`src/rtl/calc_pkg.sv`:
```
// Shared calculator definitions: opcodes, ASCII constants, formatter states and
// the leading-digit helper used by the result formatter.
package calc_pkg;

    localparam int CALC_RES_W = 8;

    localparam logic [2:0] OP_ADD = 3'b000;
    localparam logic [2:0] OP_SUB = 3'b001;
    localparam logic [2:0] OP_MUL = 3'b010;
    localparam logic [2:0] OP_DIV = 3'b011;

    localparam logic [7:0] CH_MINUS = 8'h2D;
    localparam logic [7:0] CH_ZERO  = 8'h30;
    localparam logic [7:0] CH_E     = 8'h45;
    localparam logic [7:0] CH_R     = 8'h52;
    localparam logic [7:0] CH_LF    = 8'h0A;

    typedef enum logic [2:0] {
        ST_IDLE,
        ST_CONV,
        ST_SIGN,
        ST_DIGIT,
        ST_ERR,
        ST_TAIL
    } fmt_state_t;

    // Index of the most significant printed digit (2 = hundreds), so leading
    // zeros are skipped without spending cycles on them.
    function automatic logic [1:0] first_digit(input logic [CALC_RES_W-1:0] v);
        if (v >= CALC_RES_W'(100))
            return 2'd2;
        else if (v >= CALC_RES_W'(10))
            return 2'd1;
        else
            return 2'd0;
    endfunction

endpackage

```
`src/rtl/bin2bcd_seq.sv`:
```
// Sequential double-dabble converter: one input bit per cycle, DATA_W cycles
// after the start pulse, producing three BCD digits.
module bin2bcd_seq #(
    parameter int DATA_W = 8
) (
    input  logic              clk,
    input  logic              rst_n,
    input  logic              start,
    input  logic [DATA_W-1:0] value,
    output logic [2:0][3:0]   bcd,
    output logic              done
);

    localparam int CW = $clog2(DATA_W + 1);

    logic [DATA_W-1:0] shreg;
    logic [11:0]       acc;
    logic [CW-1:0]     cnt;
    logic [10:0]       adj;

    function automatic logic [3:0] fix(input logic [3:0] d);
        return (d >= 4'd5) ? d + 4'd3 : d;
    endfunction

    // The hundreds digit stays below 5 for inputs of at most 8 bits, so only
    // the lower two digits ever need the +3 correction.
    assign adj  = {acc[10:8], fix(acc[7:4]), fix(acc[3:0])};
    assign bcd  = acc;
    assign done = (cnt == CW'(1));

    // NOTE: state registers use non-blocking assignments so every flop samples
    // pre-edge values regardless of statement order.
    always_ff @(posedge clk or negedge rst_n) begin
        if (!rst_n) begin
            shreg <= '0;
            acc   <= '0;
            cnt   <= '0;
        end else if (start) begin
            shreg <= value;
            acc   <= '0;
            cnt   <= CW'(DATA_W);
        end else if (cnt != '0) begin
            shreg <= shreg << 1;
            acc   <= {adj, shreg[DATA_W-1]};
            cnt   <= cnt - CW'(1);
        end
    end

endmodule

```
`src/rtl/calc_result_formatter.sv`:
```
// Turns one calculator record into an ASCII character stream on valid/ready.
// Define CALC_FMT_NEWLINE_EN to append a line feed to every record.
module calc_result_formatter
    import calc_pkg::*;
#(
    parameter int DATA_W = CALC_RES_W
) (
    input  logic              clk,
    input  logic              rst_n,
    input  logic              in_valid,
    output logic              in_ready,
    input  logic [DATA_W-1:0] result,
    input  logic              neg,
    input  logic              div_zero,
    output logic              out_valid,
    input  logic              out_ready,
    output logic [7:0]        out_char,
    output logic              out_last
);

`ifdef CALC_FMT_NEWLINE_EN
    localparam fmt_state_t END_ST    = ST_TAIL;
    localparam logic       LAST_BODY = 1'b0;
`else
    localparam fmt_state_t END_ST    = ST_IDLE;
    localparam logic       LAST_BODY = 1'b1;
`endif

    fmt_state_t     state, state_n;
    logic           neg_q, nz_q;
    logic [1:0]     pos;
    logic           pos_dec;
    logic           accept;
    logic           conv_done;
    logic [2:0][3:0] bcd;
    logic [3:0]     digit;

    bin2bcd_seq #(.DATA_W(DATA_W)) u_bcd (
        .clk   (clk),
        .rst_n (rst_n),
        .start (accept && !div_zero),
        .value (result),
        .bcd   (bcd),
        .done  (conv_done)
    );

    // pos walks down to 0: digit index in DIGIT, character index in ERR.
    always_ff @(posedge clk or negedge rst_n) begin
        if (!rst_n) begin
            state <= ST_IDLE;
            neg_q <= 1'b0;
            nz_q  <= 1'b0;
            pos   <= '0;
        end else begin
            state <= state_n;
            if (accept) begin
                neg_q <= neg;
                nz_q  <= |result;
                pos   <= div_zero ? 2'd2 : first_digit(CALC_RES_W'(result));
            end else if (pos_dec) begin
                pos <= pos - 2'd1;
            end
        end
    end

    always_comb begin
        case (pos)
            2'd2:    digit = bcd[2];
            2'd1:    digit = bcd[1];
            default: digit = bcd[0];
        endcase
    end

    // NOTE: every output of this block gets a default first so no path can
    // leave one unassigned and infer a latch.
    always_comb begin
        state_n   = state;
        in_ready  = 1'b0;
        out_valid = 1'b0;
        out_char  = 8'h00;
        out_last  = 1'b0;
        pos_dec   = 1'b0;
        accept    = 1'b0;
        case (state)
            ST_IDLE: begin
                in_ready = 1'b1;
                if (in_valid) begin
                    accept  = 1'b1;
                    state_n = div_zero ? ST_ERR : ST_CONV;
                end
            end
            ST_CONV: begin
                if (conv_done)
                    state_n = (neg_q && nz_q) ? ST_SIGN : ST_DIGIT;
            end
            ST_SIGN: begin
                out_valid = 1'b1;
                out_char  = CH_MINUS;
                if (out_ready)
                    state_n = ST_DIGIT;
            end
            ST_DIGIT, ST_ERR: begin
                out_valid = 1'b1;
                out_last  = LAST_BODY && (pos == 2'd0);
                if (state == ST_ERR)
                    out_char = (pos == 2'd2) ? CH_E : CH_R;
                else
                    out_char = CH_ZERO | {4'h0, digit};
                if (out_ready) begin
                    if (pos == 2'd0)
                        state_n = END_ST;
                    else
                        pos_dec = 1'b1;
                end
            end
`ifdef CALC_FMT_NEWLINE_EN
            ST_TAIL: begin
                out_valid = 1'b1;
                out_char  = CH_LF;
                out_last  = 1'b1;
                if (out_ready)
                    state_n = ST_IDLE;
            end
`endif
            default: state_n = ST_IDLE;
        endcase
    end

endmodule

```
`config.mk`:
```
export PLATFORM = asap7
export DESIGN_NAME = calc_result_formatter
export DESIGN_NICKNAME = d
export VERILOG_FILES = /design/src/rtl/calc_pkg.sv /design/src/rtl/bin2bcd_seq.sv /design/src/rtl/calc_result_formatter.sv
export SDC_FILE = /design/constraint.sdc
export NUM_CORES = 1
export LEC_CHECK = 0
export BUFFER_PORTS_ARGS = -buffer_cell BUFx2_ASAP7_75t_R
export CAP_MARGIN = 10
export CELL_PAD_IN_SITES_DETAIL_PLACEMENT = 2
export CELL_PAD_IN_SITES_GLOBAL_PLACEMENT = 2
export CORE_ASPECT_RATIO = 0.6
export CORE_MARGIN = 2
export CORE_UTILIZATION = 44
export CORNER = TC
export CTS_BUF_LIST = BUFx2_ASAP7_75t_R
export CTS_CLUSTER_SIZE = 12
export DETAILED_ROUTE_END_ITERATION = 10
export PLACE_DENSITY = 0.95
export RECOVER_POWER = 25
export SLEW_MARGIN = 25
export SYNTH_ARGS = -nofsm -noshare
export SYNTH_HDL_FRONTEND = slang
export SYNTH_HIERARCHICAL = 1
export SYNTH_MINIMUM_KEEP_SIZE = 0
export SYNTH_SLANG_ARGS = --single-unit
```
`constraint.sdc`:
```
# times in ps, capacitances in fF
create_clock -name clk -period 410 [get_ports clk]
set_input_delay 41 -clock clk [delete_from_list [all_inputs] [get_ports clk]]
set_output_delay 41 -clock clk [all_outputs]
set_load 2 [all_outputs]
```
==> results.cfg, run 1 <==
[synthesis]
ys_ff_latch = 31
yosys.area.top_type = DFFASRHQNx1
syn_inst = 225
avgSynthCellArea_um2 = 0.135
synth_area_um2 = 30.4
ys_async_sr_fraction = 1.00
synth_warnings = 33
synthFlopType = DFFASRHQNx1
ys_top_cells_by_area = DFFASRHQNx1 39%, AO21x1 8.3%, OA21x2 4.7%
synth_cell_types = 34
yosysSeqAreaShare = 0.386
synth.top_cell.area_share = 0.386

[sta]
hold_violations = 0
finalCritPeriodShare = 0.827
fin_worst_skew_ps = 3.65
tns_ps = 0
rsz0062_at_grt = no
worst_pin_slew_ps = 144
slew_viol_final = 0
slew_headroom = 0.549
layout_min_cycle_time_ps = 339
max_clock_freq_ghz = 2.95
whs_ps = 7.68
setup_viol = 0

[layout]
nNetsFinal = 289
antenna_cells = 0
fin_area_um2 = 33.8
drive_above_1_share = 0.365
fin_cells = 320
final_cell_mix = 31 x INVx1, 31 x DFFASRHQNx1, 31 x TIEHIx1
syn2layout_area_growth_pct = 11.1

[die]
die_y_um = 10.4
core_um2 = 66.1
io_pins = 25
rows = 23
die_w_um = 14.7
dieArea_um2 = 154
initial_core_util = 0.461

[route]
m4_length_um = 55
wl_um = 660
via_per_inst = 6.90
routed.top_layer = M5
m2_length_um = 291
via_count = 2207
drt_pass1_iterations = 3
dr_wl_m3_um = 304
postRouteAntennaNets = 0
drc = 0
first_iter_violations = 69
wire_per_inst_um = 2.06

[placement]
gp_congestion = 0.553
hpwl_um = 525
place_inst = 314
port_buffers = 23
dpl_cell_area_um2 = 33.4

[power_and_ir_drop]
power.leakage_uw = 0.0228
power_per_cell_area_nw_per_um2 = 17400
power_uw = 589
max-vdd-ir-drop_uv = 7280

[cts]
root_buffer = BUFx2
htree_levels = 2
clkTransAtPathRegs_ps = 28
clockBufferDepth = 2
cts_tree = built
clock-sinks = 31
insertion_delay_ps = 49
cts_resized = 0
cts_buffers = 5
cts_setup_buffers = 0
cts_hold_buf = 0

[outcome]
status = complete, no violations

[run]
drv_cap = 0

[grt]
gr-usage-all-layers = 0.0533
grt_max_degree = 32
grt_pass1_vias = 2078
grt_pass1_wl_um = 1070
grt-ovfl-total = 0

[setup_path]
start_kind = flop
worstSetupEndpointType = primary output
required_ps = 369
crit_type = reg2out
cp_max_fo = 8
arrival_ps = 298

[worst_hold_path]
min_path_type = in2async
layout make-up:
type | count | area, µm²
Tie cell | 32 | 1.40
Multi-Input combinational cell | 145 | 15.4
Tap cell | 46 | 1.34
Inverter | 33 | 1.47
Sequential cell | 31 | 11.8
Fill cell | 472 | 32.2
Clock buffer | 6 | 0.437
Timing Repair Buffer | 27 | 2.03
flip-flops by register name, summed over array words and instances (netlist names):
| register | cells |
|---|---|
| u_bcd/bcd | 12 |
| u_bcd/shreg | 8 |
| u_bcd/cnt | 4 |
| state | 3 |
| pos | 2 |
| neg_q | 1 |
| nz_q | 1 |
kinds of logic (layout without fill, tap and decap cells):
logic type                Yosys count  after routing  synth area share
DFF                                31             31             0.386
xor gates and xnor gates            3              3            0.0158
other                               3             32           0.00431
buffers and inverters              46             66             0.104
and+or+nand+nor                    70             70             0.225
AOI/OAI and AO/OA                  72             72             0.265
cell usage after synthesis (all sizes together) (3+ instances only):
library cell  instances
AO222                 4
AO32                  4
OR3                  10
OA211                 6
OA21                 14
AOI21                 4
BUF                  13
AND2                 13
XNOR2                 3
AO21                 29
AND3                  7
AO22                  7
AND4                 10
NOR2                 10
DFFASRHQN            31
INV                  33
NAND2                12
where the power goes:
group | internal (µW) | switching [µW]
Combinational | 188 | 175
Clock | 14.9 | 27.9
Sequential | 138 | 45.1
Total | 341 | 248
per-stage QoR:
stage          worst slack, ps   util
5_1_grt                   56.3  0.512
2_1_floorplan              121      -
4_1_cts                   68.0  0.512
3_5_place_dp               111  0.505
3_3_place_gp               116  0.505
6_report                  71.0  0.512
critical path, cell delays in order (launching register included):
cell and delay (ps):
DFFASRHQNx1 92, INVx1 42, OA211x2 54, AOI21x1 15
OA21x2 24, BUFx2 20
path summary, 6_finish.rpt:
check                                      startpoint                         end  slack, ps  cells past startpoint
max                                pos[1]$_DFFE_PN0P_                 out_char[1]         71                      5
min                                             rst_n    u_bcd/bcd[5]$_DFFE_PN0P_          8                      1
max reg2reg                      state[1]$_DFFE_PN0P_  u_bcd/shreg[5]$_DFFE_PN0P_        104                      6
min reg2reg                u_bcd/shreg[7]$_DFFE_PN0P_    u_bcd/bcd[0]$_DFFE_PN0P_         68                      2
max in group asynchronous                       rst_n        state[0]$_DFFE_PN0P_        365                      1
min in group clk                                  neg           neg_q$_DFFE_PN0P_          9                      2
layer usage:
metal / GRT usage / vias up
M1: - / 847
M2: 0.125 / 1271
M3: 0.100 / 75
M4: 0.0278 / 14
M5: 0.00686 / 0
M6: 0 / 0
M7: 0 / -
(Power assumes the default switching activity.)
==> inputs of run 2 (changes only) <==
- ABC_AREA: unset -> 1
- CORE_UTILIZATION: 44 -> 41
- PLACE_DENSITY: 0.95 -> 0.94
- clock period: 410 -> 330 ps (I/O delays scaled with it)
==> results.cfg, run 2 <==
[outcome]
status = complete, no violations

[synthesis]
synth_warnings = 33
ys_async_sr_fraction = 1.00
yosysSeqAreaShare = 0.344
synthFlopType = DFFASRHQNx1
syn_inst = 246
synth.most_common_cell = DFFASRHQNx1
avgSynthCellArea_um2 = 0.139
synth_area_um2 = 34.1
synth_commonest_cells = 31 x DFFASRHQNx1, 26 x NAND2x1, 24 x OAI21x1, 22 x NOR2x1, 20 x AOI21x1
synth.top_cell.area_share = 0.344
synth_cell_types = 36
ys_top_cells_by_area = DFFASRHQNx1 34%, OAI21x1 8.2%, AOI21x1 6.8%
yosys.area.top_type = DFFASRHQNx1
ys_ff_latch = 31

[layout]
nNetsFinal = 329
fin_area_um2 = 39.4
antenna_cells = 0
mostFrequentLayoutCell = BUFx2
drive_above_1_share = 0.345
syn2layout_area_growth_pct = 15.2
largest_register_ffs = 12
final_cell_mix = 32 x BUFx2, 31 x DFFASRHQNx1, 31 x TIEHIx1

[sta]
slew_headroom = 0.542
max_clock_freq_ghz = 3.17
fin_worst_skew_ps = 4.76
whs_ps = 4.67
tns_ps = 0
rsz0062_at_grt = yes
finalCritPeriodShare = 0.956
worst_pin_slew_ps = 147
setup_viol = 0
slew_viol_final = 0
layout_min_cycle_time_ps = 315
hold_violations = 0

[die]
io_pins = 25
rows = 25
core_um2 = 79.1
dieArea_um2 = 175
initial_core_util = 0.432
die_y_um = 11.1
die_w_um = 15.8

[route]
postRouteAntennaNets = 0
drc = 0
m4_length_um = 55
dr_wl_m3_um = 310
drt_pass1_iterations = 3
wl_um = 730
first_iter_violations = 56
via_count = 2328
m2_length_um = 341
wire_per_inst_um = 1.99
via_per_inst = 6.36

[grt]
grt_pass1_vias = 2211
gr-usage-all-layers = 0.0513
use_m2 = 0.132
grt-ovfl-total = 0
grt_max_degree = 32
grt-busiest-layer = M2
grtUsagem4 = 0.0181
grt_use_m3 = 0.0872
grt_pass1_wl_um = 1150

[setup_path]
crit_family = flip-flops
worstSetupEndpointType = primary output
crit_path_top_delay_cell = DFFASRHQNx1
critical_path_buf_inv_count = 2
arrival_ps = 282
cp_slowest_stage_delay_ps = 70
crit_type = reg2out
required_ps = 297
cp_max_fo = 10
start_kind = flop
crit_chain = BUFx6f -> NAND2x2 -> NOR2x2 -> AND2x4 -> AOI21x1 -> OAI21x1 -> BUFx2

[run]
drv_cap = 0

[placement]
dpl_cell_area_um2 = 37.5
gp_congestion = 0.527
port_buffers = 23
hpwl_um = 573

[cts]
clockBufferDepth = 2
htree_levels = 2
root_buffer = BUFx2
cts_tree = built
cts_buffers = 5
insertion_delay_ps = 53
clkTransAtPathRegs_ps = 32
clock-sinks = 31

[power_and_ir_drop]
power.leakage_uw = 0.0265
max-vdd-ir-drop_uv = 3630
power_per_cell_area_nw_per_um2 = 22500
power_uw = 886

[worst_hold_path]
min_path_type = in2reg
-- run 2: worst paths after layout --
check,from,to,slack (ps),cells past startpoint
hold / removal,result[7],u_bcd/shreg[7]$_DFFE_PN0P_,5,3
setup reg to reg,state[0]$_DFFE_PN0P_,u_bcd/shreg[3]$_DFFE_PN0P_,19,10
hold reg to reg,u_bcd/shreg[0]$_DFFE_PN0P_,u_bcd/shreg[0]$_DFFE_PN0P_,56,1
min in group asynchronous,rst_n,u_bcd/bcd[2]$_DFFE_PN0P_,12,2
setup / recovery,state[0]$_DFFE_PN0P_,out_char[2],15,7
max in group asynchronous,rst_n,u_bcd/bcd[9]$_DFFE_PN0P_,281,2
-- run 2: stage by stage --
stage | utilization | instances | worst slack [ps]
after floorplan | - | 275 | 19.4
after global placement | 0.474 | 344 | 43.1
after detailed placement | 0.474 | 344 | 37.0
after CTS | 0.486 | 357 | 4.83
after global routing | 0.498 | 366 | -3.53
final | 0.498 | 366 | 14.5
-- run 2: layer usage --
metal / vias to the layer above / part of all wire
M1: 890 / -
M2: 1331 / 0.47
M3: 91 / 0.42
M4: 16 / 0.075
M5: 0 / 0.032
M6: 0 / 0
M7: - / 0
-- run 2: area by class of cell --
type                       instances  area, µm²
tie                               32       1.40
timing repair buffer              43       3.50
multi-input combinational        167       18.7
clock buffer                       6      0.437
sequential                        31       11.8
fill                             531       39.7
tap                               50       1.46
clock inverter                     2      0.146
inverter                          35       1.92
-- run 2: where the power goes --
group          switching [µW]  total (µW)  internal [µW]
clock network            42.0        62.9           20.8
logic                     348         588            240
registers                56.9         236            179
-- run 2: what timing repair did --
action / in CTS / in global routing
gates resized for setup: 0 / 4
hold endpoints to repair: 2 / 4
pin swaps: 0 / 2
hold buffers: 2 / 1
endpoints found under the setup margin: 3 / 3
setup buffers: 3 / 8
-- run 2: kinds of logic (layout without fill, tap and decap cells) --
| group | after synthesis | in the layout | synth area share |
|---|---|---|---|
| xor gates and xnor gates | 5 | 5 | 0.0235 |
| and+or+nand+nor | 92 | 92 | 0.287 |
| DFF | 31 | 31 | 0.344 |
| buffers and inverters | 45 | 86 | 0.103 |
| AOI/OAI and AO/OA | 70 | 70 | 0.238 |
| other | 3 | 32 | 0.00384 |
-- run 2: worst register-to-register path, stage by stage, from the launching register on --
cell         delay [ps]
DFFASRHQNx1          70
BUFx3                25
BUFx3                20
NAND3x2              18
NOR2x2               16
INVx2                14
NOR2x1               25
BUFx3                43
NOR2x1               22
AND2x2               22
AO21x1               18
==> inputs of run 3 (changes only) <==
- HOLD_SLACK_MARGIN: unset -> 15.0
==> results.cfg, run 3 (synthesis results as in run 2) <==
[cts]
insertion_delay_ps = 53
clkTransAtPathRegs_ps = 33
cts_buffers = 5
clock-sinks = 31
root_buffer = BUFx2
clockBufferDepth = 2
htree_levels = 2
cts_tree = built

[sta]
setup_viol = 0
slew_headroom = 0.532
worst_pin_slew_ps = 150
fin_worst_skew_ps = 4.80
layout_min_cycle_time_ps = 318
rsz0062_at_grt = yes
tns_ps = 0
finalCritPeriodShare = 0.965
hold_violations = 0
slew_viol_final = 0
max_clock_freq_ghz = 3.14
whs_ps = 17.8

[grt]
grt_pass1_vias = 2265
grt-ovfl-total = 0
gr-usage-all-layers = 0.0537
grt_max_degree = 32
grt_pass1_wl_um = 1200

[run]
drv_cap = 0

[route]
first_iter_violations = 61
drt_pass1_iterations = 2
via_per_inst = 6.41
drc = 0
wl_um = 803
postRouteAntennaNets = 0
via_count = 2398
wire_per_inst_um = 2.15

[placement]
hpwl_um = 573
gp_congestion = 0.527
port_buffers = 23
place_inst = 344

[setup_path]
start_kind = flop
critical_path_buf_inv_count = 2
startpoint = state[0]$_DFFE_PN0P_
required_ps = 297
rr_worst_depth = 10
cp.depth = 7
crit_chain = BUFx6f -> NAND2x2 -> NOR2x2 -> AND2x4 -> AOI21x1 -> OAI21x1 -> BUFx2
cp_max_fo = 10
cp_slowest_stage_delay_ps = 72
crit_type = reg2out
worstSetupEndpointType = primary output
r2r_start = state[0]$_DFFE_PN0P_
crit_path_top_delay_cell = DFFASRHQNx1
crit_family = flip-flops
arrival_ps = 285

[layout]
syn2layout_area_growth_pct = 17.0
final_cell_mix = 39 x BUFx2, 31 x DFFASRHQNx1, 31 x TIEHIx1
nNetsFinal = 337
largest_register_ffs = 12
mostFrequentLayoutCell = BUFx2
drive_above_1_share = 0.361
fillCellCount = 530
fin_cells = 374
utilization = 0.505
antenna_cells = 0

[die]
core_um2 = 79.1
die_y_um = 11.1
initial_core_util = 0.432
rows = 25
die_w_um = 15.8
dieArea_um2 = 175
io_pins = 25

[power_and_ir_drop]
power.leakage_uw = 0.0271
max-vdd-ir-drop_uv = 3850
power_per_cell_area_nw_per_um2 = 22500

[outcome]
status = complete, no violations

[worst_hold_path]
min_path_type = in2reg
holdPathStages = 4
hold_path.startpoint = result[2]
-- run 3: cell count changes in the layout (fill, tap and decap cells not counted) --
cell,previous run,this run
BUFx3,15,16
BUFx2,32,39
-- run 3: metrics by stage --
stage               setup WS [ps]  power (µW)  area (µm²)
floorplan                    19.4         745        35.4
global placement             43.1         785        37.5
detailed placement           37.0         795        37.5
CTS                          4.83         865        39.0
global route                -5.67         938        39.9
finish                       11.7         899        39.9
-- run 3: what timing repair did --
| item | 4_1_cts | 5_1_grt |
|---|---|---|
| hold endpoints to repair | 37 | 6 |
| setup endpoints to repair | 3 | 3 |
| resized for setup | 0 | 4 |
| setup buffers | 3 | 9 |
| hold buffers | 9 | 1 |
| gates cloned | 0 | 0 |
| pin swaps | 0 | 2 |
-- run 3: power by group --
group / internal [µW] / total (µW) / switching [µW]
clock: 20.8 / 62.6 / 41.7
combinational: 243 / 599 / 356
sequential: 179 / 237 / 57.9
total: 443 / 899 / 456
-- run 3: worst min-delay path, delay by kind of cell --
family,cells,cell delay (ps)
buffers and inverters,1,18
AO/OA/AOI/OAI,2,28
AND/OR/NAND/NOR,1,11
-- run 3: layout make-up --
class / instances / area [µm²] / area share
Multi-Input combinational cell: 167 / 18.7 / 0.469
Inverter: 35 / 1.92 / 0.0482
Timing Repair Buffer: 51 / 4.10 / 0.103
Clock buffer: 6 / 0.437 / 0.0109
Tap cell: 50 / 1.46 / 0.0365
Sequential cell: 31 / 11.8 / 0.294
Tie cell: 32 / 1.40 / 0.0350
Clock inverter: 2 / 0.146 / 0.00365
-- run 3: per-layer routing --
| layer | share of wire | wire length (µm) | vias up | GRT usage |
|---|---|---|---|---|
| M7 | 0 | 0 | - | 0 |
| M6 | 0 | 0 | 0 | 0 |
| M5 | 0.034 | 27 | 0 | 0.0136 |
| M4 | 0.067 | 54 | 23 | 0.0179 |
| M3 | 0.46 | 370 | 102 | 0.0953 |
| M2 | 0.44 | 351 | 1366 | 0.135 |
| M1 | - | - | 907 | - |
-- run 3: path summary, 6_finish.rpt --
path,end,slack [ps]
hold / removal,u_bcd/shreg[2]$_DFFE_PN0P_,18
max in group asynchronous,u_bcd/cnt[1]$_DFFE_PN0P_,264
setup / recovery,out_char[2],12
min in group asynchronous,u_bcd/bcd[2]$_DFFE_PN0P_,29
hold reg to reg,u_bcd/shreg[0]$_DFFE_PN0P_,55
setup reg to reg,u_bcd/shreg[3]$_DFFE_PN0P_,16
